The PDK used here is IHP SG13G2 with a modified .lib file: the timing, capacitance and power values were changed, while the .lef, .gds and wire RC files are unchanged. All results below are for the modified .lib, and differ from what the original PDK gives.

`src/rtl/riscv_pipe_ctrl.sv`:
```
// ---------------------------------------------------------------------------------------------
// riscv_pipe_ctrl
//   Decode and control unit for a 5-stage RV32I pipeline. It decodes the instruction in ID,
//   holds the ID/EX control register, resolves branches and jumps in EX, and detects load-use
//   hazards. From these it produces the IF/ID/EX stall and flush controls.
//
// Parameters
//   REG_AW      register-address width (rs1/rs2/rd fields)
//   EN_UBRANCH  1: decode bltu/bgeu, 0: treat them as illegal
//   EN_ILLEGAL  1: IllegalE reports undecodable instructions, 0: IllegalE tied low
//
// Ports
//   clk, rst_n   clock, asynchronous active-low reset
//   instrD       instruction in ID
//   ZeroE/LtE/LtuE  ALU compare flags in EX (equal, signed less, unsigned less)
//   ImmSrcD      immediate select (combinational from instrD)
//   RegWriteE, MemWriteE, ALUSrcE, ResultSrcE, ALUControlE, RdE   registered EX controls
//   PCSrcE       00 PC+4, 01 PC+imm, 10 ALU (jalr)
//   StallF/StallD/FlushD/FlushE   pipeline-register controls
//   IllegalE     instruction in EX was undecodable
// ---------------------------------------------------------------------------------------------
module riscv_pipe_ctrl #(
   parameter int unsigned REG_AW     = 5,
   parameter int unsigned EN_UBRANCH = 1,
   parameter int unsigned EN_ILLEGAL = 1
) (
   input  logic              clk,
   input  logic              rst_n,
   input  logic [31:0]       instrD,
   input  logic              ZeroE,
   input  logic              LtE,
   input  logic              LtuE,
   output logic [2:0]        ImmSrcD,
   output logic              RegWriteE,
   output logic              MemWriteE,
   output logic              ALUSrcE,
   output logic [1:0]        ResultSrcE,
   output logic [2:0]        ALUControlE,
   output logic [REG_AW-1:0] RdE,
   output logic [1:0]        PCSrcE,
   output logic              StallF,
   output logic              StallD,
   output logic              FlushD,
   output logic              FlushE,
   output logic              IllegalE
);

   // Opcodes
   localparam logic [6:0] OpLoad   = 7'd3;
   localparam logic [6:0] OpImm    = 7'd19;
   localparam logic [6:0] OpStore  = 7'd35;
   localparam logic [6:0] OpReg    = 7'd51;
   localparam logic [6:0] OpLui    = 7'd55;
   localparam logic [6:0] OpBranch = 7'd99;
   localparam logic [6:0] OpJalr   = 7'd103;
   localparam logic [6:0] OpJal    = 7'd111;

   // Immediate selects
   localparam logic [2:0] ImmI = 3'b000;
   localparam logic [2:0] ImmS = 3'b001;
   localparam logic [2:0] ImmB = 3'b010;
   localparam logic [2:0] ImmJ = 3'b011;
   localparam logic [2:0] ImmU = 3'b100;

   // ALU operations
   localparam logic [2:0] AluAdd  = 3'b000;
   localparam logic [2:0] AluSub  = 3'b001;
   localparam logic [2:0] AluAnd  = 3'b010;
   localparam logic [2:0] AluOr   = 3'b011;
   localparam logic [2:0] AluXor  = 3'b100;
   localparam logic [2:0] AluSlt  = 3'b101;
   localparam logic [2:0] AluSltu = 3'b110;

   // Result selects
   localparam logic [1:0] ResAlu = 2'b00;
   localparam logic [1:0] ResMem = 2'b01;
   localparam logic [1:0] ResPc4 = 2'b10;
   localparam logic [1:0] ResImm = 2'b11;

   typedef enum logic [2:0] {
      BrNone = 3'd0,
      BrEq   = 3'd1,
      BrNe   = 3'd2,
      BrLt   = 3'd3,
      BrGe   = 3'd4,
      BrLtu  = 3'd5,
      BrGeu  = 3'd6
   } br_e;

   typedef struct packed {
      logic              reg_write;
      logic              mem_write;
      logic              alu_src;
      logic [1:0]        result_src;
      logic [2:0]        alu_ctrl;
      br_e               br;
      logic              jump;
      logic              jalr;
      logic [REG_AW-1:0] rd;
      logic              illegal;
   } ctrl_t;

   logic [6:0]        opc;
   logic [2:0]        f3;
   logic [6:0]        f7;
   logic [REG_AW-1:0] rs1_d;
   logic [REG_AW-1:0] rs2_d;

   assign opc   = instrD[6:0];
   assign f3    = instrD[14:12];
   assign f7    = instrD[31:25];
   assign rs1_d = instrD[15 +: REG_AW];
   assign rs2_d = instrD[20 +: REG_AW];

   ctrl_t      dec;
   ctrl_t      ctrl_d;
   ctrl_t      ctrl_q;
   logic [2:0] imm_src;
   logic       legal;

   // ------------------------------------------------------------------------------------------
   // Decode (ID)
   // ------------------------------------------------------------------------------------------
   always_comb begin
      dec     = '0;
      imm_src = ImmI;
      legal   = 1'b0;
      case (opc)
         OpLoad: begin
            legal          = (f3 == 3'd2);
            dec.reg_write  = 1'b1;
            dec.alu_src    = 1'b1;
            dec.result_src = ResMem;
            dec.alu_ctrl   = AluAdd;
         end
         OpImm: begin
            legal         = 1'b1;
            dec.reg_write = 1'b1;
            dec.alu_src   = 1'b1;
            case (f3)
               3'd0:    dec.alu_ctrl = AluAdd;
               3'd4:    dec.alu_ctrl = AluXor;
               3'd6:    dec.alu_ctrl = AluOr;
               3'd2:    dec.alu_ctrl = AluSlt;
               3'd3:    dec.alu_ctrl = AluSltu;
               default: legal = 1'b0;
            endcase
         end
         OpStore: begin
            legal         = (f3 == 3'd2);
            dec.mem_write = 1'b1;
            dec.alu_src   = 1'b1;
            dec.alu_ctrl  = AluAdd;
            imm_src       = ImmS;
         end
         OpReg: begin
            legal         = 1'b1;
            dec.reg_write = 1'b1;
            case (f3)
               3'd0: begin
                  if (f7 == 7'd0) begin
                     dec.alu_ctrl = AluAdd;
                  end else if (f7 == 7'd32) begin
                     dec.alu_ctrl = AluSub;
                  end else begin
                     legal = 1'b0;
                  end
               end
               3'd7:    dec.alu_ctrl = AluAnd;
               3'd6:    dec.alu_ctrl = AluOr;
               3'd2:    dec.alu_ctrl = AluSlt;
               3'd3:    dec.alu_ctrl = AluSltu;
               default: legal = 1'b0;
            endcase
            // Only add/sub have an alternate funct7 encoding
            if (f3 != 3'd0 && f7 != 7'd0) begin
               legal = 1'b0;
            end
         end
         OpLui: begin
            legal          = 1'b1;
            dec.reg_write  = 1'b1;
            dec.result_src = ResImm;
            imm_src        = ImmU;
         end
         OpBranch: begin
            legal        = 1'b1;
            dec.alu_ctrl = AluSub;
            imm_src      = ImmB;
            case (f3)
               3'd0: dec.br = BrEq;
               3'd1: dec.br = BrNe;
               3'd4: dec.br = BrLt;
               3'd5: dec.br = BrGe;
               3'd6: begin
                  if (EN_UBRANCH != 0) dec.br = BrLtu;
                  else                 legal  = 1'b0;
               end
               3'd7: begin
                  if (EN_UBRANCH != 0) dec.br = BrGeu;
                  else                 legal  = 1'b0;
               end
               default: legal = 1'b0;
            endcase
         end
         OpJalr: begin
            legal          = (f3 == 3'd0);
            dec.reg_write  = 1'b1;
            dec.alu_src    = 1'b1;
            dec.result_src = ResPc4;
            dec.alu_ctrl   = AluAdd;
            dec.jalr       = 1'b1;
         end
         OpJal: begin
            legal          = 1'b1;
            dec.reg_write  = 1'b1;
            dec.result_src = ResPc4;
            dec.jump       = 1'b1;
            imm_src        = ImmJ;
         end
         default: legal = 1'b0;
      endcase

      if (legal) begin
         dec.rd = instrD[7 +: REG_AW];
      end else begin
         // Undecodable (including the all-zero reset bubble): everything off
         dec     = '0;
         imm_src = ImmI;
      end
      dec.illegal = ~legal & (EN_ILLEGAL != 0);
   end

   assign ImmSrcD = imm_src;

   // ------------------------------------------------------------------------------------------
   // ID/EX control register
   // ------------------------------------------------------------------------------------------
   assign ctrl_d = FlushE ? '0 : dec;

   always_ff @(posedge clk or negedge rst_n) begin
      if (!rst_n) begin
         ctrl_q <= '0;
      end else begin
         ctrl_q <= ctrl_d;
      end
   end

   assign RegWriteE   = ctrl_q.reg_write;
   assign MemWriteE   = ctrl_q.mem_write;
   assign ALUSrcE     = ctrl_q.alu_src;
   assign ResultSrcE  = ctrl_q.result_src;
   assign ALUControlE = ctrl_q.alu_ctrl;
   assign RdE         = ctrl_q.rd;
   assign IllegalE    = (EN_ILLEGAL != 0) ? ctrl_q.illegal : 1'b0;

   // ------------------------------------------------------------------------------------------
   // Branch resolution (EX)
   // ------------------------------------------------------------------------------------------
   logic taken;
   logic redirect;

   always_comb begin
      taken = 1'b0;
      case (ctrl_q.br)
         BrEq:    taken = ZeroE;
         BrNe:    taken = ~ZeroE;
         BrLt:    taken = LtE;
         BrGe:    taken = ~LtE;
         BrLtu:   taken = LtuE;
         BrGeu:   taken = ~LtuE;
         default: taken = 1'b0;
      endcase
   end

   assign PCSrcE   = ctrl_q.jalr                ? 2'b10 :
                     (ctrl_q.jump | taken)      ? 2'b01 : 2'b00;
   assign redirect = (PCSrcE != 2'b00);

   // ------------------------------------------------------------------------------------------
   // Load-use hazard
   // ------------------------------------------------------------------------------------------
   logic uses_rs1;
   logic uses_rs2;
   logic lw_stall;

   always_comb begin
      uses_rs1 = 1'b0;
      uses_rs2 = 1'b0;
      case (opc)
         OpLoad, OpImm, OpJalr:     uses_rs1 = 1'b1;
         OpStore, OpReg, OpBranch: begin
            uses_rs1 = 1'b1;
            uses_rs2 = 1'b1;
         end
         default: ;
      endcase
   end

   assign lw_stall = (ctrl_q.result_src == ResMem) & ctrl_q.reg_write &
                     (ctrl_q.rd != '0) &
                     (((ctrl_q.rd == rs1_d) & uses_rs1) | ((ctrl_q.rd == rs2_d) & uses_rs2));

   // A redirect wins: the instruction being stalled is about to be discarded anyway
   assign StallF = lw_stall & ~redirect;
   assign StallD = lw_stall & ~redirect;
   assign FlushD = redirect;
   assign FlushE = lw_stall | redirect;

endmodule

```
`config.mk`:
```
export PLATFORM = ihp-sg13g2
export DESIGN_NAME = riscv_pipe_ctrl
export DESIGN_NICKNAME = d
export VERILOG_FILES = /design/src/rtl/riscv_pipe_ctrl.sv
export SDC_FILE = /design/constraint.sdc
export NUM_CORES = 1
export LEC_CHECK = 0
export ABC_AREA = 1
export BUFFER_PORTS_ARGS = -buffer_cell sg13g2_buf_2
export CAP_MARGIN = 10
export CELL_PAD_IN_SITES_DETAIL_PLACEMENT = 0
export CELL_PAD_IN_SITES_GLOBAL_PLACEMENT = 1
export CORE_MARGIN = 20
export CORE_UTILIZATION = 32
export DETAILED_ROUTE_END_ITERATION = 12
export LIB_FILES = /design/modified/sg13g2_stdcell_typ_1p20V_25C.lib
export PLACE_DENSITY = 0.71
export SLEW_MARGIN = 20
export SYNTH_ARGS = -nofsm -noshare
export SYNTH_HDL_FRONTEND = slang
export SYNTH_SLANG_ARGS = --single-unit
```
`constraint.sdc`:
```
create_clock -name clk -period 2.1 [get_ports clk]
set_clock_uncertainty 0.05 [all_clocks]
set_input_delay 0.21 -clock clk [delete_from_list [all_inputs] [get_ports clk]]
set_output_delay 0.21 -clock clk [all_outputs]
set_load 0.02 [all_outputs]
```
`ihp-sg13g2_excerpts/config.mk`:
```
# Excerpt of ihp-sg13g2/config.mk
# A value set with ?= is a default, which the design's own settings replace.
export DONT_USE_CELLS += \
sg13g2_lgcp_1 \
sg13g2_sighold \
sg13g2_slgcp_1 \
sg13g2_dfrbp_2
export IO_PLACER_V ?= Metal2
export IO_PLACER_H ?= Metal3
export MIN_ROUTING_LAYER    ?= Metal2
export MAX_ROUTING_LAYER    ?= Metal5
```
`ihp-sg13g2_excerpts/tech.lef`:
```
# Excerpt of ihp-sg13g2/lef/sg13g2_tech.lef
LAYER Metal1
  TYPE ROUTING ;
  DIRECTION HORIZONTAL ;
  PITCH 0.42 ;
  WIDTH 0.16 ;
END Metal1
LAYER Metal2
  TYPE ROUTING ;
  DIRECTION VERTICAL ;
  PITCH 0.48 ;
  WIDTH 0.20 ;
END Metal2
LAYER Metal3
  TYPE ROUTING ;
  DIRECTION HORIZONTAL ;
  PITCH 0.42 ;
  WIDTH 0.20 ;
END Metal3
LAYER Metal4
  TYPE ROUTING ;
  DIRECTION VERTICAL ;
  PITCH 0.48 ;
  WIDTH 0.20 ;
END Metal4
LAYER Metal5
  TYPE ROUTING ;
  DIRECTION HORIZONTAL ;
  PITCH 0.42 ;
  WIDTH 0.20 ;
END Metal5
# Excerpt of ihp-sg13g2/lef/sg13g2_stdcell.lef
SITE CoreSite
  CLASS CORE ;
  SIZE 0.48 BY 3.78 ;
END CoreSite
```
`ihp-sg13g2_excerpts/setRC.tcl`:
```
# Excerpt of ihp-sg13g2/setRC.tcl
# Resistance in kohm and capacitance in pF, per um of wire. Final timing uses extracted values instead.
set_layer_rc -layer Metal2 -resistance 2.53519E-03 -capacitance 1.69121E-04
set_layer_rc -layer Metal3 -resistance 1.54329E-03 -capacitance 1.82832E-04
set_layer_rc -layer Metal4 -resistance 6.31424E-04 -capacitance 1.66454E-04
set_layer_rc -layer Metal5 -resistance 6.84051E-04 -capacitance 8.57431E-05
set_wire_rc -signal -resistance 2.07259E-03 -capacitance 1.73072E-04
set_wire_rc -clock -resistance 2.48603E-03 -capacitance 1.44812E-04
```
`ihp-sg13g2_excerpts/modified/cells.lib`:
```
/* modified .lib (not the original values) */
/* An excerpt, not the whole library; the values are the modified ones that the flow read. It holds,
   for a selection of cell families, the type with the most total area after synthesis of run 1. It
   also covers part of the worst setup path after synthesis of run 1. Some of that path's arcs have
   their delay table, with only the index points near the path's slews and loads. The other tables
   are samples, cut to their first index points. Everything else is left out. */
/* /design/modified/sg13g2_stdcell_typ_1p20V_25C.lib (modified) */
library (sg13g2_stdcell_typ_1p20V_25C) {
  delay_model : table_lookup;
  capacitive_load_unit (1,pf);
  leakage_power_unit : "1pW";
  time_unit : "1ns";
  voltage_unit : "1V";
  nom_voltage : 1.2;
  power_lut_template (POWER_7x7ds1) {
    variable_1 : input_transition_time;
    variable_2 : total_output_net_capacitance;
  }
  lu_table_template (TIMING_DELAY_7x7ds1) {
    variable_1 : input_net_transition;
    variable_2 : total_output_net_capacitance;
  }
  power_lut_template (passive_POWER_7x1ds1) {
    variable_1 : input_transition_time;
  }
  cell (sg13g2_a21oi_1) {
    area : 9.072;
    cell_leakage_power : 76.6996;
    pin (Y) {
      direction : "output";
      function : "!((A1*A2)+B1)";
      timing () {
        related_pin : "A1";
        timing_sense : negative_unate;
        timing_type : combinational;
        cell_rise (TIMING_DELAY_7x7ds1) {
          index_1 ("0.0186, 0.0966, 0.174");
          index_2 ("0.001, 0.0234, 0.039");
          values ( \
            "0.0698962, 0.266267, 0.400417", \
            "0.108245, 0.314631, 0.449412", \
            "0.129238, 0.355293, 0.491789" \
          );
        }
      }
    }
    pin (A1) {
      direction : "input";
      capacitance : 0.00229058;
    }
    pin (A2) {
      direction : "input";
      capacitance : 0.00231761;
    }
    pin (B1) {
      direction : "input";
      capacitance : 0.0021875;
    }
  }
  cell (sg13g2_and2_1) {
    area : 9.072;
    cell_leakage_power : 89.4465;
    pin (X) {
      direction : "output";
      function : "(A*B)";
      timing () {
        related_pin : "A";
        timing_sense : positive_unate;
        timing_type : combinational;
        cell_rise (TIMING_DELAY_7x7ds1) {
          index_1 ("0.0186, 0.0966");
          index_2 ("0.001, 0.0234");
          values ( \
            "0.113369, 0.23099", \
            "0.168413, 0.287699" \
          );
        }
      }
    }
    pin (A) {
      direction : "input";
      capacitance : 0.00193235;
    }
    pin (B) {
      direction : "input";
      capacitance : 0.00192745;
    }
  }
  cell (sg13g2_buf_1) {
    area : 7.2576;
    cell_leakage_power : 90.4599;
    pin (X) {
      direction : "output";
      function : "A";
      timing () {
        related_pin : "A";
        timing_sense : positive_unate;
        timing_type : combinational;
        cell_rise (TIMING_DELAY_7x7ds1) {
          index_1 ("0.0966, 0.174, 0.3294");
          index_2 ("0.001, 0.0234, 0.039");
          values ( \
            "0.146865, 0.264134, 0.341389", \
            "0.183705, 0.302279, 0.379387", \
            "0.235247, 0.358786, 0.435749" \
          );
        }
      }
    }
    pin (A) {
      direction : "input";
      capacitance : 0.00151647;
    }
  }
  cell (sg13g2_dfrbpq_1) {
    area : 48.9888;
    cell_leakage_power : 342.046;
    pin (Q) {
      direction : "output";
      function : "IQ";
      timing () {
        related_pin : "CLK";
        timing_sense : non_unate;
        timing_type : rising_edge;
        cell_rise (TIMING_DELAY_7x7ds1) {
          index_1 ("0.0186, 0.0966");
          index_2 ("0.001, 0.0234");
          values ( \
            "0.214147, 0.303532", \
            "0.26562, 0.355792" \
          );
        }
      }
    }
    pin (CLK) {
      direction : "input";
      capacitance : 0.00254811;
      internal_power () {
        rise_power (passive_POWER_7x1ds1) {
          index_1 ("0.0186, 0.0966");
          values ( \
            "0.0118201, 0.0114067" \
          );
        }
      }
    }
    pin (D) {
      direction : "input";
      capacitance : 0.00130605;
    }
    pin (RESET_B) {
      direction : "input";
      capacitance : 0.00467973;
    }
    ff (IQ,IQN) {
      clear : "RESET_B'";
      clocked_on : "CLK";
      next_state : "D";
    }
  }
  cell (sg13g2_inv_1) {
    area : 5.4432;
    cell_leakage_power : 58.593;
    pin (Y) {
      direction : "output";
      function : "!(A)";
      timing () {
        related_pin : "A";
        timing_sense : negative_unate;
        timing_type : combinational;
        cell_fall (TIMING_DELAY_7x7ds1) {
          index_1 ("0.0186, 0.0966, 0.174");
          index_2 ("0.001, 0.0234, 0.039");
          values ( \
            "0.0210768, 0.0764771, 0.113004", \
            "0.0420653, 0.124921, 0.164811", \
            "0.0534312, 0.161009, 0.207942" \
          );
        }
      }
      internal_power () {
        related_pin : "A";
        rise_power (POWER_7x7ds1) {
          index_1 ("0.0186, 0.0966, 0.174");
          index_2 ("0.001, 0.0234");
          values ( \
            "0.00165502, 0.00212826", \
            "0.00165453, 0.00186483", \
            "0.00185453, 0.00180411" \
          );
        }
      }
    }
    pin (A) {
      direction : "input";
      capacitance : 0.00223661;
    }
  }
  cell (sg13g2_inv_4) {
    area : 10.8864;
    pin (Y) {
      direction : "output";
      function : "!(A)";
      timing () {
        related_pin : "A";
        timing_sense : negative_unate;
        timing_type : combinational;
        cell_fall (TIMING_DELAY_7x7ds1) {
          index_1 ("0.0186, 0.0966, 0.174");
          index_2 ("0.001, 0.0936");
          values ( \
            "0.0172405, 0.0764412", \
            "0.0338991, 0.124738", \
            "0.0423299, 0.160725" \
          );
        }
      }
    }
    pin (A) {
      direction : "input";
      capacitance : 0.00875246;
    }
  }
  cell (sg13g2_nand2_1) {
    area : 7.2576;
    cell_leakage_power : 83.683;
    pin (Y) {
      direction : "output";
      function : "!(A*B)";
    }
    pin (A) {
      direction : "input";
      capacitance : 0.00279935;
    }
    pin (B) {
      direction : "input";
      capacitance : 0.00288878;
    }
  }
  cell (sg13g2_nand2_2) {
    area : 10.8864;
    pin (Y) {
      direction : "output";
      function : "!(A*B)";
      timing () {
        related_pin : "B";
        timing_sense : negative_unate;
        timing_type : combinational;
        cell_fall (TIMING_DELAY_7x7ds1) {
          index_1 ("0.0186, 0.0966, 0.174");
          index_2 ("0.001, 0.0468");
          values ( \
            "0.0499743, 0.198446", \
            "0.0854597, 0.253528", \
            "0.105382, 0.300537" \
          );
        }
      }
    }
    pin (A) {
      direction : "input";
      capacitance : 0.00542387;
    }
    pin (B) {
      direction : "input";
      capacitance : 0.00554174;
    }
  }
  cell (sg13g2_nor2_1) {
    area : 7.2576;
    cell_leakage_power : 98.679;
    pin (Y) {
      direction : "output";
      function : "!(A+B)";
      timing () {
        related_pin : "B";
        timing_sense : negative_unate;
        timing_type : combinational;
        cell_rise (TIMING_DELAY_7x7ds1) {
          index_1 ("0.0186, 0.0966");
          index_2 ("0.001, 0.0234");
          values ( \
            "0.0386336, 0.182994", \
            "0.0635669, 0.221475" \
          );
        }
      }
      internal_power () {
        related_pin : "B";
        rise_power (POWER_7x7ds1) {
          index_1 ("0.0186, 0.0966, 0.174");
          index_2 ("0.001, 0.0234");
          values ( \
            "0.00193233, 0.00229375", \
            "0.00186016, 0.00207464", \
            "0.00199346, 0.0020555" \
          );
        }
      }
    }
    pin (A) {
      direction : "input";
      capacitance : 0.00310149;
    }
    pin (B) {
      direction : "input";
      capacitance : 0.00297744;
    }
  }
  cell (sg13g2_nor3_1) {
    area : 9.072;
    pin (Y) {
      direction : "output";
      function : "!(A+B+C)";
      timing () {
        related_pin : "A";
        timing_sense : negative_unate;
        timing_type : combinational;
        cell_rise (TIMING_DELAY_7x7ds1) {
          index_1 ("0.0186, 0.0966");
          index_2 ("0.001, 0.0234, 0.039");
          values ( \
            "0.0836756, 0.300406, 0.449235", \
            "0.111551, 0.330253, 0.479548" \
          );
        }
      }
    }
    pin (A) {
      direction : "input";
      capacitance : 0.0030712;
    }
    pin (B) {
      direction : "input";
      capacitance : 0.00308271;
    }
    pin (C) {
      direction : "input";
      capacitance : 0.00295674;
    }
  }
  cell (sg13g2_o21ai_1) {
    area : 9.072;
    cell_leakage_power : 81.0496;
    pin (Y) {
      direction : "output";
      function : "!((A1+A2)*B1)";
      timing () {
        related_pin : "A1";
        timing_sense : negative_unate;
        timing_type : combinational;
        cell_rise (TIMING_DELAY_7x7ds1) {
          index_1 ("0.0186, 0.0966, 0.174");
          index_2 ("0.001, 0.0234, 0.039");
          values ( \
            "0.0728572, 0.243753, 0.360773", \
            "0.10393, 0.279075, 0.396402", \
            "0.124134, 0.309304, 0.427061" \
          );
        }
      }
    }
    pin (A1) {
      direction : "input";
      capacitance : 0.00262981;
    }
    pin (A2) {
      direction : "input";
      capacitance : 0.00260567;
    }
    pin (B1) {
      direction : "input";
      capacitance : 0.00250351;
    }
  }
  cell (sg13g2_xnor2_1) {
    area : 14.5152;
    cell_leakage_power : 165.552;
    pin (Y) {
      direction : "output";
      function : "!(A^B)";
      timing () {
        related_pin : "A";
        timing_sense : non_unate;
        timing_type : combinational;
        cell_rise (TIMING_DELAY_7x7ds1) {
          index_1 ("0.0186, 0.0966");
          index_2 ("0.001, 0.0234, 0.039");
          values ( \
            "0.0777864, 0.266573, 0.395176", \
            "0.117171, 0.312574, 0.441697" \
          );
        }
      }
    }
    pin (A) {
      direction : "input";
      capacitance : 0.00522826;
    }
    pin (B) {
      direction : "input";
      capacitance : 0.00473213;
    }
  }
}
```
Results with the modified .lib:
# == Yosys cells after proc, flatten, opt, wreduce, memory -nomap -nowiden ==
# Cells that the tools add are included.
# op_classes
reduce_logical,17
n_eq_ne,25
muxes,30
bitwise_logic,14
# ops
op,n
equality test 7 x 6 -> 1 bit (second input constant),4
one-hot mux 3 bit (4 select lines),2
equality test 3 bit (second input constant),7
equality test 7 bit (second input constant),3
2-to-1 mux 19 bit,1
one-hot mux 3 bit (6 select lines),1
OR reduction 6 bit,3
2-to-1 mux 1 bit,15
one-hot mux 3 bit (5 select lines),1
2-to-1 mux 13 bit,1
equality test 3 x 2 -> 1 bit (second input constant),4
one-hot mux 1 bit (6 select lines),2
equality test 5 bit,2
one-hot mux 3 bit (3 select lines),1
OR reduction 4 bit,2
equality test 7 x 2 -> 1 bit (second input constant),1
equality test 7 x 5 -> 1 bit (second input constant),1
zero test 7 bit,1
nonzero test 7 bit,1
bitwise AND 1 bit,6
equality test 3 x 1 -> 1 bit (second input constant),2
2-to-1 mux 3 bit,2
one-hot mux 2 bit (3 select lines),1
OR reduction 2 bit,3
other kinds (13),19
# word_totals
out_inout_bits,23
elab_cells,96
reg_bits,19

# == Logic depth before layout (Yosys ltp) ==
# Gate-level depths: netlist of run 1.
# logic_depth
word_depth,8
ltp_mapped,11
depth_no_buf,11

# == Worst setup path before layout of run 1 ==
# No wires, ideal clock.
# synth_path
path_kind,input to output
from,input port instrD[5]
to,output port StallF
setup_slack_ps,387
required_time_ps,1840
arrival_ps,1453
path_buffers,2
path_stages,10
path_cell_list,buf_8 -> inv_4 -> nor3_2 -> nand2_2 -> inv_1 -> nor3_1 -> nor3_1 -> inv_1 -> nor2_1 -> buf_1
# synth_between
elab_chain_cells,7
word_cells_on_any_way,15
cone_classes,eq/ne: 6; mux: 2; bitwise: 5; reduce/logical: 2
# synth_rtl
element,line,source
start: declaration,29,"input logic [31:0] instrD,"
equality test 7 x 6 -> 1 bit (tied with other cells),290,case (opc)
OR reduction 6 bit (no line) or OR reduction 3 bit (tied branches),--,
2-to-1 mux 1 bit,290,
bitwise AND 1 bit,302,(((ctrl_q.rd == rs1_d) & uses_rs1) | ((ctrl_q.rd == rs2_d) & uses_rs2));
OR 1 bit *,302,
bitwise AND 1 bit *,301,(ctrl_q.rd != '0) &
bitwise AND 1 bit *,--,
end: declaration,41,"output logic StallF,"
# Every way passes the cells marked *; elsewhere a longest branch is shown, timed or not.

# == Worst setup path after layout of run 1 ==
# layout_path
from,register ctrl_q (netlist bit RdE[3])
to,output port StallD
# layout_between
elab_chain_cells,5
word_cells_on_any_way,9
cone_classes,eq/ne: 2; bitwise: 6; reduce/logical: 1
# layout_rtl
element,line,source
start: declaration,117,ctrl_t ctrl_q;
start signal: assignment,245,ctrl_q <= ctrl_d;
equality test 5 bit,302,
bitwise AND 1 bit,302,
OR 1 bit,302,
bitwise AND 1 bit *,301,
bitwise AND 1 bit *,306,assign StallD = lw_stall & ~redirect;
end: declaration,42,"output logic StallD,"
# Marked as above.

# == Use of the excerpt's cells after synthesis of run 1 ==
# synth_cell_usage
lib_cell,n,total_area_um2
dfrbpq_1,19,930.8
nor2_1,40,290.3
nor3_1,17,154.2
inv_1,25,136.1
buf_1,12,87.1
o21ai_1,9,81.6
nand2_1,9,65.3
nand2_2,6,65.3
a21oi_1,7,63.5
xnor2_1,2,29.0
inv_4,1,10.9
and2_1,1,9.1
types not in the excerpt (12),33,361.0
total,181,2284.3

# == Worst setup path after synthesis of run 1, arc by arc ==
# No wires, ideal clock.
# synth_launch
path_kind,input to output
port_arrival_ns,0.2100
# synth_path_arcs
lib_cell,arc,edges,in_slew_ns,load_cap_pF,arc_delay_ns,t_out_ns
buf_8,A to X,rise to rise,0.0000,0.0268,0.1008,0.3108
inv_4,A to Y,rise to fall,0.0460,0.0171,0.0354,0.3461
nor3_2,B to Y,fall to rise,0.0253,0.0173,0.1525,0.4986
nand2_2,B to Y,rise to fall,0.1586,0.0075,0.1285,0.6270
inv_1,A to Y,fall to rise,0.0852,0.0061,0.0596,0.6866
nor3_1,A to Y,rise to fall,0.0483,0.0031,0.0491,0.7357
nor3_1,A to Y,fall to rise,0.0353,0.0081,0.1588,0.8945
inv_1,A to Y,rise to fall,0.1601,0.0057,0.0729,0.9674
nor2_1,B to Y,fall to rise,0.0517,0.0215,0.1868,1.1542
buf_1,A to X,rise to rise,0.2135,0.0200,0.2985,1.4527
# synth_capture
arrival_ns,1.4527
required_time_ns,1.8400
setup_slack_ns,0.3873

Results with the modified .lib:
==> results.py, run 1 <==
metrics = {
    "status": {
        "status": "complete, no violations",
    },
    "clocking": {
        "cts_tree": "done",
        "path_clk_slew_ns": 0.07,
        "root_buffer": "buf_4",
        "cts_buffers": 5,
        "clkLatencyLatePin_ns": 0.33,
        "cts_max_path_buffers": 2,
        "hold_buffers": 0,
        "cts.sink_count": 19,
        "htreeDepth": 2,
    },
    "placed_design": {
        "globalplace.congestion": 0.534,
        "portBuffers": 59,
        "placed_cells": 230,
        "hpwl_mm": 4.43,
        "dp_slack_ns": 0.0792,
    },
    "global_route": {
        "grt_pass1_wl_mm": 7.85,
        "grt.total_usage_pct": 4.49,
        "grt_max_degree": 9,
        "antenna_found_initial": 0,
        "grt_pass1_vias": 1289,
        "grt_remaining_overflow": 0,
    },
    "power_and_ir_drop": {
        "switching_share_pct": 13.8,
        "clkPwrFrac_pct": 20.0,
        "combPwrFrac_pct": 9.0,
        "leakage_uw": 0.301,
        "internal_power_uw": 631,
        "total_power_uw": 733,
        "peakVddDrop_v": 0.00108,
        "p_seq_share_pct": 71.0,
        "p_per_area_nw_per_um2": 253,
        "p_sw_uw": 101,
    },
    "final_layout": {
        "n_antenna_cell": 0,
        "layout-drive-gt1-share_pct": 35.9,
        "layoutNonFillerInstCount": 237,
        "multi_input_area_sq_um": 1110,
        "seqCellArea_sq_um": 934,
        "synthToLayoutAreaGrowth_pct": 26.6,
        "n_fill_cell": 450,
        "fin_nets": 275,
    },
    "die": {
        "start_util_pct": 34.3,
        "taps": 0,
        "chipHeight_microns": 124,
        "ioPinCount": 60,
        "core.rowCount": 21,
        "die_w_microns": 124,
        "die-area_sq_um": 15500,
        "core_sq_um": 6670,
    },
    "timing": {
        "period_share_pct": 92.2,
        "holdWs_ns": 0.0356,
        "finalWorstSetupSlack_ns": 0.163,
        "fin_setup_tns_ns": 0,
        "finalCriticalPeriod_ns": 1.94,
        "grt_setup_unrepaired": "false",
        "hold_viol": 0,
        "drv_fanout": 0,
        "slew_headroom_pct": 88.0,
        "drv_slew": 0,
        "worstMarginPinSlew_ns": 0.301,
        "max_freq_ghz": 0.516,
        "final-setup-viol-count": 0,
    },
    "synth": {
        "syn_avg_cell_area_sq_um": 12.6,
        "ys_seq_area_share_pct": 40.7,
        "synth_cell_types": 24,
        "yosysWarnings": 1,
        "netlist_area_sq_um": 2280,
        "syn-instance-count": 181,
        "synth.net_count": 218,
        "synth_ff_type": "dfrbpq_1",
        "synth_seq_cells": 19,
    },
    "routing": {
        "drt-wirelength-per-cell_microns": 21.3,
        "wirelength_mm": 5.04,
        "drt_iter0_markers": 23,
        "antenna_left": 0,
        "vias": 1216,
        "viasPerCell": 5.13,
        "first_pass_iters": 4,
        "drc": 0,
    },
    "hold_path": {
        "hold_class": "input pin to register",
    },
    "worst_setup_path": {
        "cp_data_required_time_ns": 1.84,
        "crit_path_max_fanout": 5,
        "arrival_ns": 1.68,
        "start_kind": "register",
        "reg2reg_slack_ns": 0.35,
        "crit_path_end_kind": "output port",
        "worstSetupPathType": "register to output port",
    },
    "flow_run": {
        "maxCapViolCount": 0,
    },
}
cells by family after synthesis:
kind of cell	share of synthesized area, %
AO/OA/AOI/OAI	7.46
XOR/XNOR	2.54
AND/OR/NAND/NOR	37.6
flip-flops	40.7
buffers and inverters	11.6
cell usage in the layout (no fill, tap or decap), types with 5 or more instances in the layout:
cell and instances:
nor2_1 39, o21ai_1 9, nand2_1 7, buf_2 56, a21oi_1 7, nand2b_1 5, dfrbpq_1 17, nor3_1 16
nor2b_1 10, inv_1 24, buf_4 6, nand2_2 8
cells in the mapped netlist (2+ instances only):
cell      number  area share, %
buf_1         12            3.8
a21oi_1        7            2.8
nand4_1        2           0.95
xnor2_1        2            1.3
xor2_1         2            1.3
dfrbpq_1      19             41
nand2b_1       5            2.0
nor4_1         2           0.95
nand2_2        6            2.9
nor2_1        40             13
inv_1         25            6.0
nor3_1        17            6.8
nand3_1        4            1.6
o21ai_1        9            3.6
nor3_2         3            2.1
nor2b_1       10            4.0
nand2_1        9            2.9
area by class of cell:
type                       count  area share (%)
clock buffer                   6            3.01
inverter                      27            5.40
multi-input combinational    122            38.3
sequential                    19            32.3
timing repair buffer          63            21.0
state kept, by name, summed over array words and instances, names as in the netlist:
register / count
RdE: 5
ctrl_q: 5
ALUControlE: 3
ResultSrcE: 2
ALUSrcE: 1
IllegalE: 1
MemWriteE: 1
RegWriteE: 1
critical path, stage by stage (launching register included):
cell and delay, ns:
dfrbpq_1 0.33, nand2b_1 0.15, nand3_1 0.13, nor3_1 0.16, nor2_1 0.09, nor3_2 0.13
inv_2 0.07, nor2_2 0.09, buf_8 0.18
path summary, 6_finish.rpt:
| check | endpoint | depth (start not counted) | from |
|---|---|---|---|
| min in group asynchronous | ALUControlE[0] | 1 | rst_n |
| worst min register to register | ALUSrcE | 5 | ctrl_q[7] |
| max in group asynchronous | RdE[0] | 2 | rst_n |
| worst min-delay path | RdE[4] | 2 | instrD[11] |
| worst max-delay path | StallD | 8 | RdE[3] |
| worst max register to register | ctrl_q[10] | 9 | RdE[3] |
through the flow:
stage	instance area, sq um	utilization (%)
finish	2890	43.4
global route	2890	43.4
CTS	2840	42.6
detailed placement	2730	41.0
global placement	2730	41.0
floorplan	2280	-
layer usage:
| metal | track usage, % | wire [microns] | vias up |
|---|---|---|---|
| Metal5 | 0 | 0 | - |
| Metal4 | 0 | 36 | 0 |
| Metal1 | - | - | 688 |
| Metal3 | 7.58 | 2400 | 10 |
| Metal2 | 10.7 | 2600 | 518 |
power groups by stage:
stage | logic, uW | registers (uW) | clock network (uW)
final | 65.6 | 520 | 147
after global routing | 73.6 | 519 | 165
after CTS | 65.6 | 520 | 153
after detailed placement | 65.1 | 530 | 0
after global placement | 65.4 | 530 | 0
after floorplan | 32.2 | 531 | 0
repair_timing:
action | 4_1_cts | 5_1_grt
setup buffers | 1 | 0
endpoints found under the setup margin | 1 | 4
gates resized for setup | 2 | 8
Note: power is estimated with default switching activity, not from simulation.
==> run 2, diff against run 1 <==
- BUFFER_PORTS_ARGS: -buffer_cell sg13g2_buf_2 -> unset
- DONT_BUFFER_PORTS: unset -> 1
- PLACE_DENSITY: 0.71 -> 0.57
Results with the modified .lib:
==> results.py, run 2 (synthesis gave the netlist of run 1 again) <==
metrics = {
    "power_and_ir_drop": {
        "p_per_area_nw_per_um2": 287,
        "leakage_uw": 0.334,
        "total_power_uw": 722,
        "peakVddDrop_v": 0.00192,
    },
    "routing": {
        "drt-wirelength-per-cell_microns": 27.0,
        "vias": 1105,
        "first_pass_iters": 4,
        "wl_metal2_mm": 3.01,
        "drc": 0,
        "wl_metal4_microns": 28,
        "viasPerCell": 5.85,
        "drt_iter0_markers": 42,
        "wl_metal3_mm": 2.07,
        "wirelength_mm": 5.11,
        "antenna_left": 0,
    },
    "die": {
        "chipHeight_microns": 124,
        "ioPinCount": 60,
        "die-area_sq_um": 15500,
        "core_sq_um": 6670,
        "die_w_microns": 124,
        "taps": 0,
        "core.rowCount": 21,
        "start_util_pct": 34.3,
    },
    "clocking": {
        "path_clk_slew_ns": 0.07,
        "cts.sink_count": 19,
        "clkLatencyLatePin_ns": 0.34,
        "cts_buffers": 5,
        "root_buffer": "buf_4",
        "cts_max_path_buffers": 2,
        "htreeDepth": 2,
        "cts_tree": "done",
    },
    "timing": {
        "drv_fanout": 0,
        "slew_headroom_pct": 85.3,
        "drv_slew": 0,
        "max_freq_ghz": 0.507,
        "finalCriticalPeriod_ns": 1.97,
        "hold_viol": 0,
        "period_share_pct": 93.9,
        "final-setup-viol-count": 0,
        "holdWs_ns": 0.00701,
        "worstMarginPinSlew_ns": 0.369,
    },
    "global_route": {
        "grt.total_usage_pct": 4.40,
        "grt_pass1_vias": 1081,
        "grt_max_degree": 20,
        "antenna_found_initial": 0,
        "grt_remaining_overflow": 0,
        "grt_pass1_wl_mm": 7.37,
    },
    "placed_design": {
        "globalplace.congestion": 0.560,
        "hpwl_mm": 4.30,
        "portBuffers": 0,
    },
    "worst_setup_path": {
        "worstSetupPathType": "register to output port",
        "arrival_ns": 1.71,
        "start_kind": "register",
        "crit_path_max_fanout": 4,
        "crit_path_end_kind": "output port",
        "cp_data_required_time_ns": 1.84,
    },
    "hold_path": {
        "hold_class": "input pin to register",
    },
    "final_layout": {
        "mostFrequentLayoutCells": "39 x nor2_1, 25 x inv_1, 16 x nor3_1",
        "fin_nets": 227,
        "final_common_cell": "nor2_1",
        "n_antenna_cell": 0,
        "synthToLayoutAreaGrowth_pct": 10.2,
        "layout-drive-gt1-share_pct": 15.3,
    },
    "flow_run": {
        "maxCapViolCount": 0,
    },
    "status": {
        "status": "complete, no violations",
    },
}
run 2: timing repair:
| action | CTS | global route |
|---|---|---|
| resized for setup | 6 | 6 |
| setup buffers | 0 | 0 |
| endpoints found under the hold margin | 28 | 0 |
| endpoints found under the setup margin | 3 | 4 |
| hold buffers | 10 | 0 |
run 2: layout make-up:
type	count	area (sq um)
Clock buffer	6	87.1
Inverter	27	154
Multi-Input combinational cell	122	1100
Fill cell	449	4150
Timing Repair Buffer	15	232
Sequential cell	19	940
run 2: worst paths after layout:
kind	endpoint	slack (ns)	depth (start not counted)	from
max	StallD	0.13	11	RdE[4]
min	ctrl_q[10]	0.007	2	instrD[14]
max reg2reg	ALUControlE[1]	0.37	8	ctrl_q[8]
min reg2reg	IllegalE	0.58	3	ctrl_q[7]
max in group asynchronous	ALUControlE[2]	0.57	3	rst_n
min in group asynchronous	ctrl_q[9]	0.88	2	rst_n
run 2: layer usage:
metal | GRT usage (%) | up-vias | part of all wire [%]
Metal1 | - | 595 | -
Metal2 | 11.8 | 502 | 59
Metal3 | 6.46 | 8 | 41
Metal4 | 0 | 0 | 0.55
Metal5 | 0 | - | 0
run 2: worst max-delay path, cell delays in order, from the launching register on:
cell and delay [ns]:
dfrbpq_2 0.33, inv_1 0.09, nor2_1 0.09, nor2_1 0.05, nor2_1 0.06, nand2_1 0.08
nor3_1 0.10, nor2_1 0.07, nor3_2 0.11, inv_1 0.09, nor2_2 0.10, buf_8 0.19
run 2: metrics by stage:
| stage | instances | cell area [sq um] | worst slack (ns) | utilization [%] | TNS [ns] |
|---|---|---|---|---|---|
| 2_1_floorplan | 181 | 2280 | 0.387 | - | 0 |
| 3_3_place_gp | 170 | 2190 | 0.218 | 32.8 | 0 |
| 3_5_place_dp | 170 | 2190 | 0.130 | 32.8 | 0 |
| 4_1_cts | 186 | 2450 | 0.0250 | 36.7 | 0 |
| 5_1_grt | 189 | 2520 | -0.00498 | 37.7 | -0.00904 |
| 6_report | 189 | 2520 | 0.129 | 37.7 | 0 |
run 2: report_power, final:
group / switching [uW] / internal [uW] / total (uW)
sequential: 2.71 / 520 / 522
combinational: 24.8 / 23.8 / 48.6
clock: 68.9 / 81.8 / 151
total: 96.5 / 625 / 722
==> run 3, diff against run 2 <==
- CORE_ASPECT_RATIO: unset -> 1.2
Results with the modified .lib:
==> results.py, run 3 (synthesis gave the netlist of run 1 again) <==
metrics = {
    "status": {
        "status": "complete, no violations",
    },
    "final_layout": {
        "fin_nets": 235,
        "n_fill_cell": 451,
        "layout-drive-gt1-share_pct": 13.7,
        "synthToLayoutAreaGrowth_pct": 12.7,
        "fin_util_pct": 38.6,
        "final_cell_area_sq_um": 2570,
        "mostFrequentLayoutCells": "39 x nor2_1, 25 x inv_1, 16 x nor3_1",
        "n_antenna_cell": 0,
        "final_common_cell": "nor2_1",
    },
    "power_and_ir_drop": {
        "p_seq_share_pct": 71.8,
        "combPwrFrac_pct": 7.2,
        "p_sw_uw": 98.6,
        "clkPwrFrac_pct": 21.0,
        "leakage_uw": 0.327,
        "p_per_area_nw_per_um2": 282,
        "switching_share_pct": 13.6,
        "internal_power_uw": 627,
        "total_power_uw": 726,
        "peakVddDrop_v": 0.000518,
    },
    "worst_setup_path": {
        "slowest_stage": "dfrbpq_1",
        "cp_top_family": "simple AND/OR/NAND/NOR gates",
        "crit_path_max_fanout": 4,
        "slowest_delay_ns": 0.33,
        "timing.rr.end": "ALUControlE[0]",
        "crit_path_end_kind": "output port",
        "worstSetupPathType": "register to output port",
        "start_kind": "register",
        "path_buf_inv": 2,
        "reg2reg_slack_ns": 0.29,
        "arrival_ns": 1.63,
        "cp_cell_sequence": "xnor2_1 > o21ai_1 > nor3_1 > nor2_1 > nor3_2 > inv_1 > nand2_2 > buf_8",
        "r2r-start": "ctrl_q[8]",
        "cp_data_required_time_ns": 1.84,
        "worst_r2r_path_depth": 8,
    },
    "hold_path": {
        "min_from": "instrD[5]",
        "worstHoldEndpoint": "ALUSrcE",
        "min_path_cells": 3,
        "hold_class": "input pin to register",
    },
    "clocking": {
        "cts.sink_count": 19,
        "htreeDepth": 2,
        "path_clk_slew_ns": 0.07,
        "cts_buffers": 5,
        "root_buffer": "buf_4",
        "clkLatencyLatePin_ns": 0.35,
        "cts_tree": "done",
        "cts_max_path_buffers": 2,
    },
    "routing": {
        "wirelength_mm": 5.22,
        "antenna_left": 0,
        "wl_metal4_microns": 29,
        "drc": 0,
        "wl_metal2_mm": 3.24,
        "drt-wirelength-per-cell_microns": 26.5,
        "wl_metal3_mm": 1.94,
        "vias": 1101,
        "first_pass_iters": 4,
        "drt_iter0_markers": 56,
        "viasPerCell": 5.59,
    },
    "global_route": {
        "grt.total_usage_pct": 4.66,
        "grt_pass1_wl_mm": 7.60,
        "grt_max_degree": 20,
        "grt_pass1_vias": 1081,
        "antenna_found_initial": 0,
        "grt_remaining_overflow": 0,
    },
    "timing": {
        "final-setup-viol-count": 0,
        "grt_setup_unrepaired": "false",
        "finalCriticalPeriod_ns": 1.89,
        "max_freq_ghz": 0.528,
        "worstMarginPinSlew_ns": 0.370,
        "fin_setup_tns_ns": 0,
        "hold_viol": 0,
        "drv_slew": 0,
        "slew_headroom_pct": 85.2,
        "finalWorstSetupSlack_ns": 0.205,
        "period_share_pct": 90.2,
        "drv_fanout": 0,
    },
    "die": {
        "core.rowCount": 23,
        "ioPinCount": 60,
        "taps": 0,
        "chipHeight_microns": 133,
        "die-area_sq_um": 15500,
        "die_w_microns": 117,
        "start_util_pct": 34.2,
        "core_sq_um": 6680,
    },
    "placed_design": {
        "hpwl_mm": 4.29,
        "place_area_sq_um": 2220,
        "dp_slack_ns": 0.258,
        "globalplace.congestion": 0.528,
        "portBuffers": 0,
    },
    "flow_run": {
        "maxCapViolCount": 0,
    },
}
run 3: cell types whose count changed in the layout (fill, tap and decap cells not counted), sizes merged:
cell,before,now
buf,11,17
dlygate4sd3,10,12
run 3: worst register-to-register path, stage by stage, from the launching register on:
cell	delay, ns
dfrbpq_1	0.28
and2_1	0.15
nor3_1	0.10
nor3_1	0.08
nor3_1	0.18
inv_1	0.24
nor3_2	0.23
nand2_2	0.17
o21ai_1	0.15
run 3: metal layers:
layer / vias to the layer above / GRT usage [%] / share of wire, %
Metal1: 610 / - / -
Metal5: - / 0 / 0
Metal3: 8 / 6.26 / 37
Metal2: 483 / 13.3 / 62
Metal4: 0 / 0 / 0.56
run 3: power by group through the flow:
stage / Sequential, uW / Clock (uW) / Combinational, uW
CTS: 521 / 158 / 49.2
floorplan: 531 / 0 / 32.2
global placement: 532 / 0 / 34.8
global route: 520 / 175 / 58.1
detailed placement: 532 / 0 / 34.9
finish: 521 / 153 / 52.1
run 3: how the worst max path moves through the flow:
stage              start             end  slack, ns  cells past startpoint
2_1_floorplan  instrD[5]          StallF       0.39                     10
3_3_place_gp   instrD[1]  ALUControlE[0]       0.25                     10
3_5_place_dp   instrD[1]  ALUControlE[0]       0.26                     10
4_1_cts           RdE[2]          FlushE       0.04                     11
5_1_grt           RdE[2]          FlushE       0.04                     11
6_report          RdE[0]          FlushE       0.21                      8
run 3: repair_timing:
item                                   CTS  global route
hold buffers                            10             2
setup endpoints to repair                3             3
endpoints found under the hold margin   28             2
setup buffers                            0             2
cloned                                   0             0
resized for setup                        4             4
run 3: area by class of cell:
class                           count  area, sq um  share of cell area (%)
Sequential cell                    19          938                    36.4
Multi-Input combinational cell    122         1100                    42.8
Inverter                           27          154                    5.99
Clock buffer                        6         87.1                    3.38
Timing Repair Buffer               23          292                    11.3
run 3: stage by stage:
step | std cells | hold WS (ns)
finish | 197 | 0.0221
detailed placement | 174 | 0.243
CTS | 190 | 0.00157
global route | 197 | 0.0109
global placement | 174 | 0.245
floorplan | 181 | 0.235
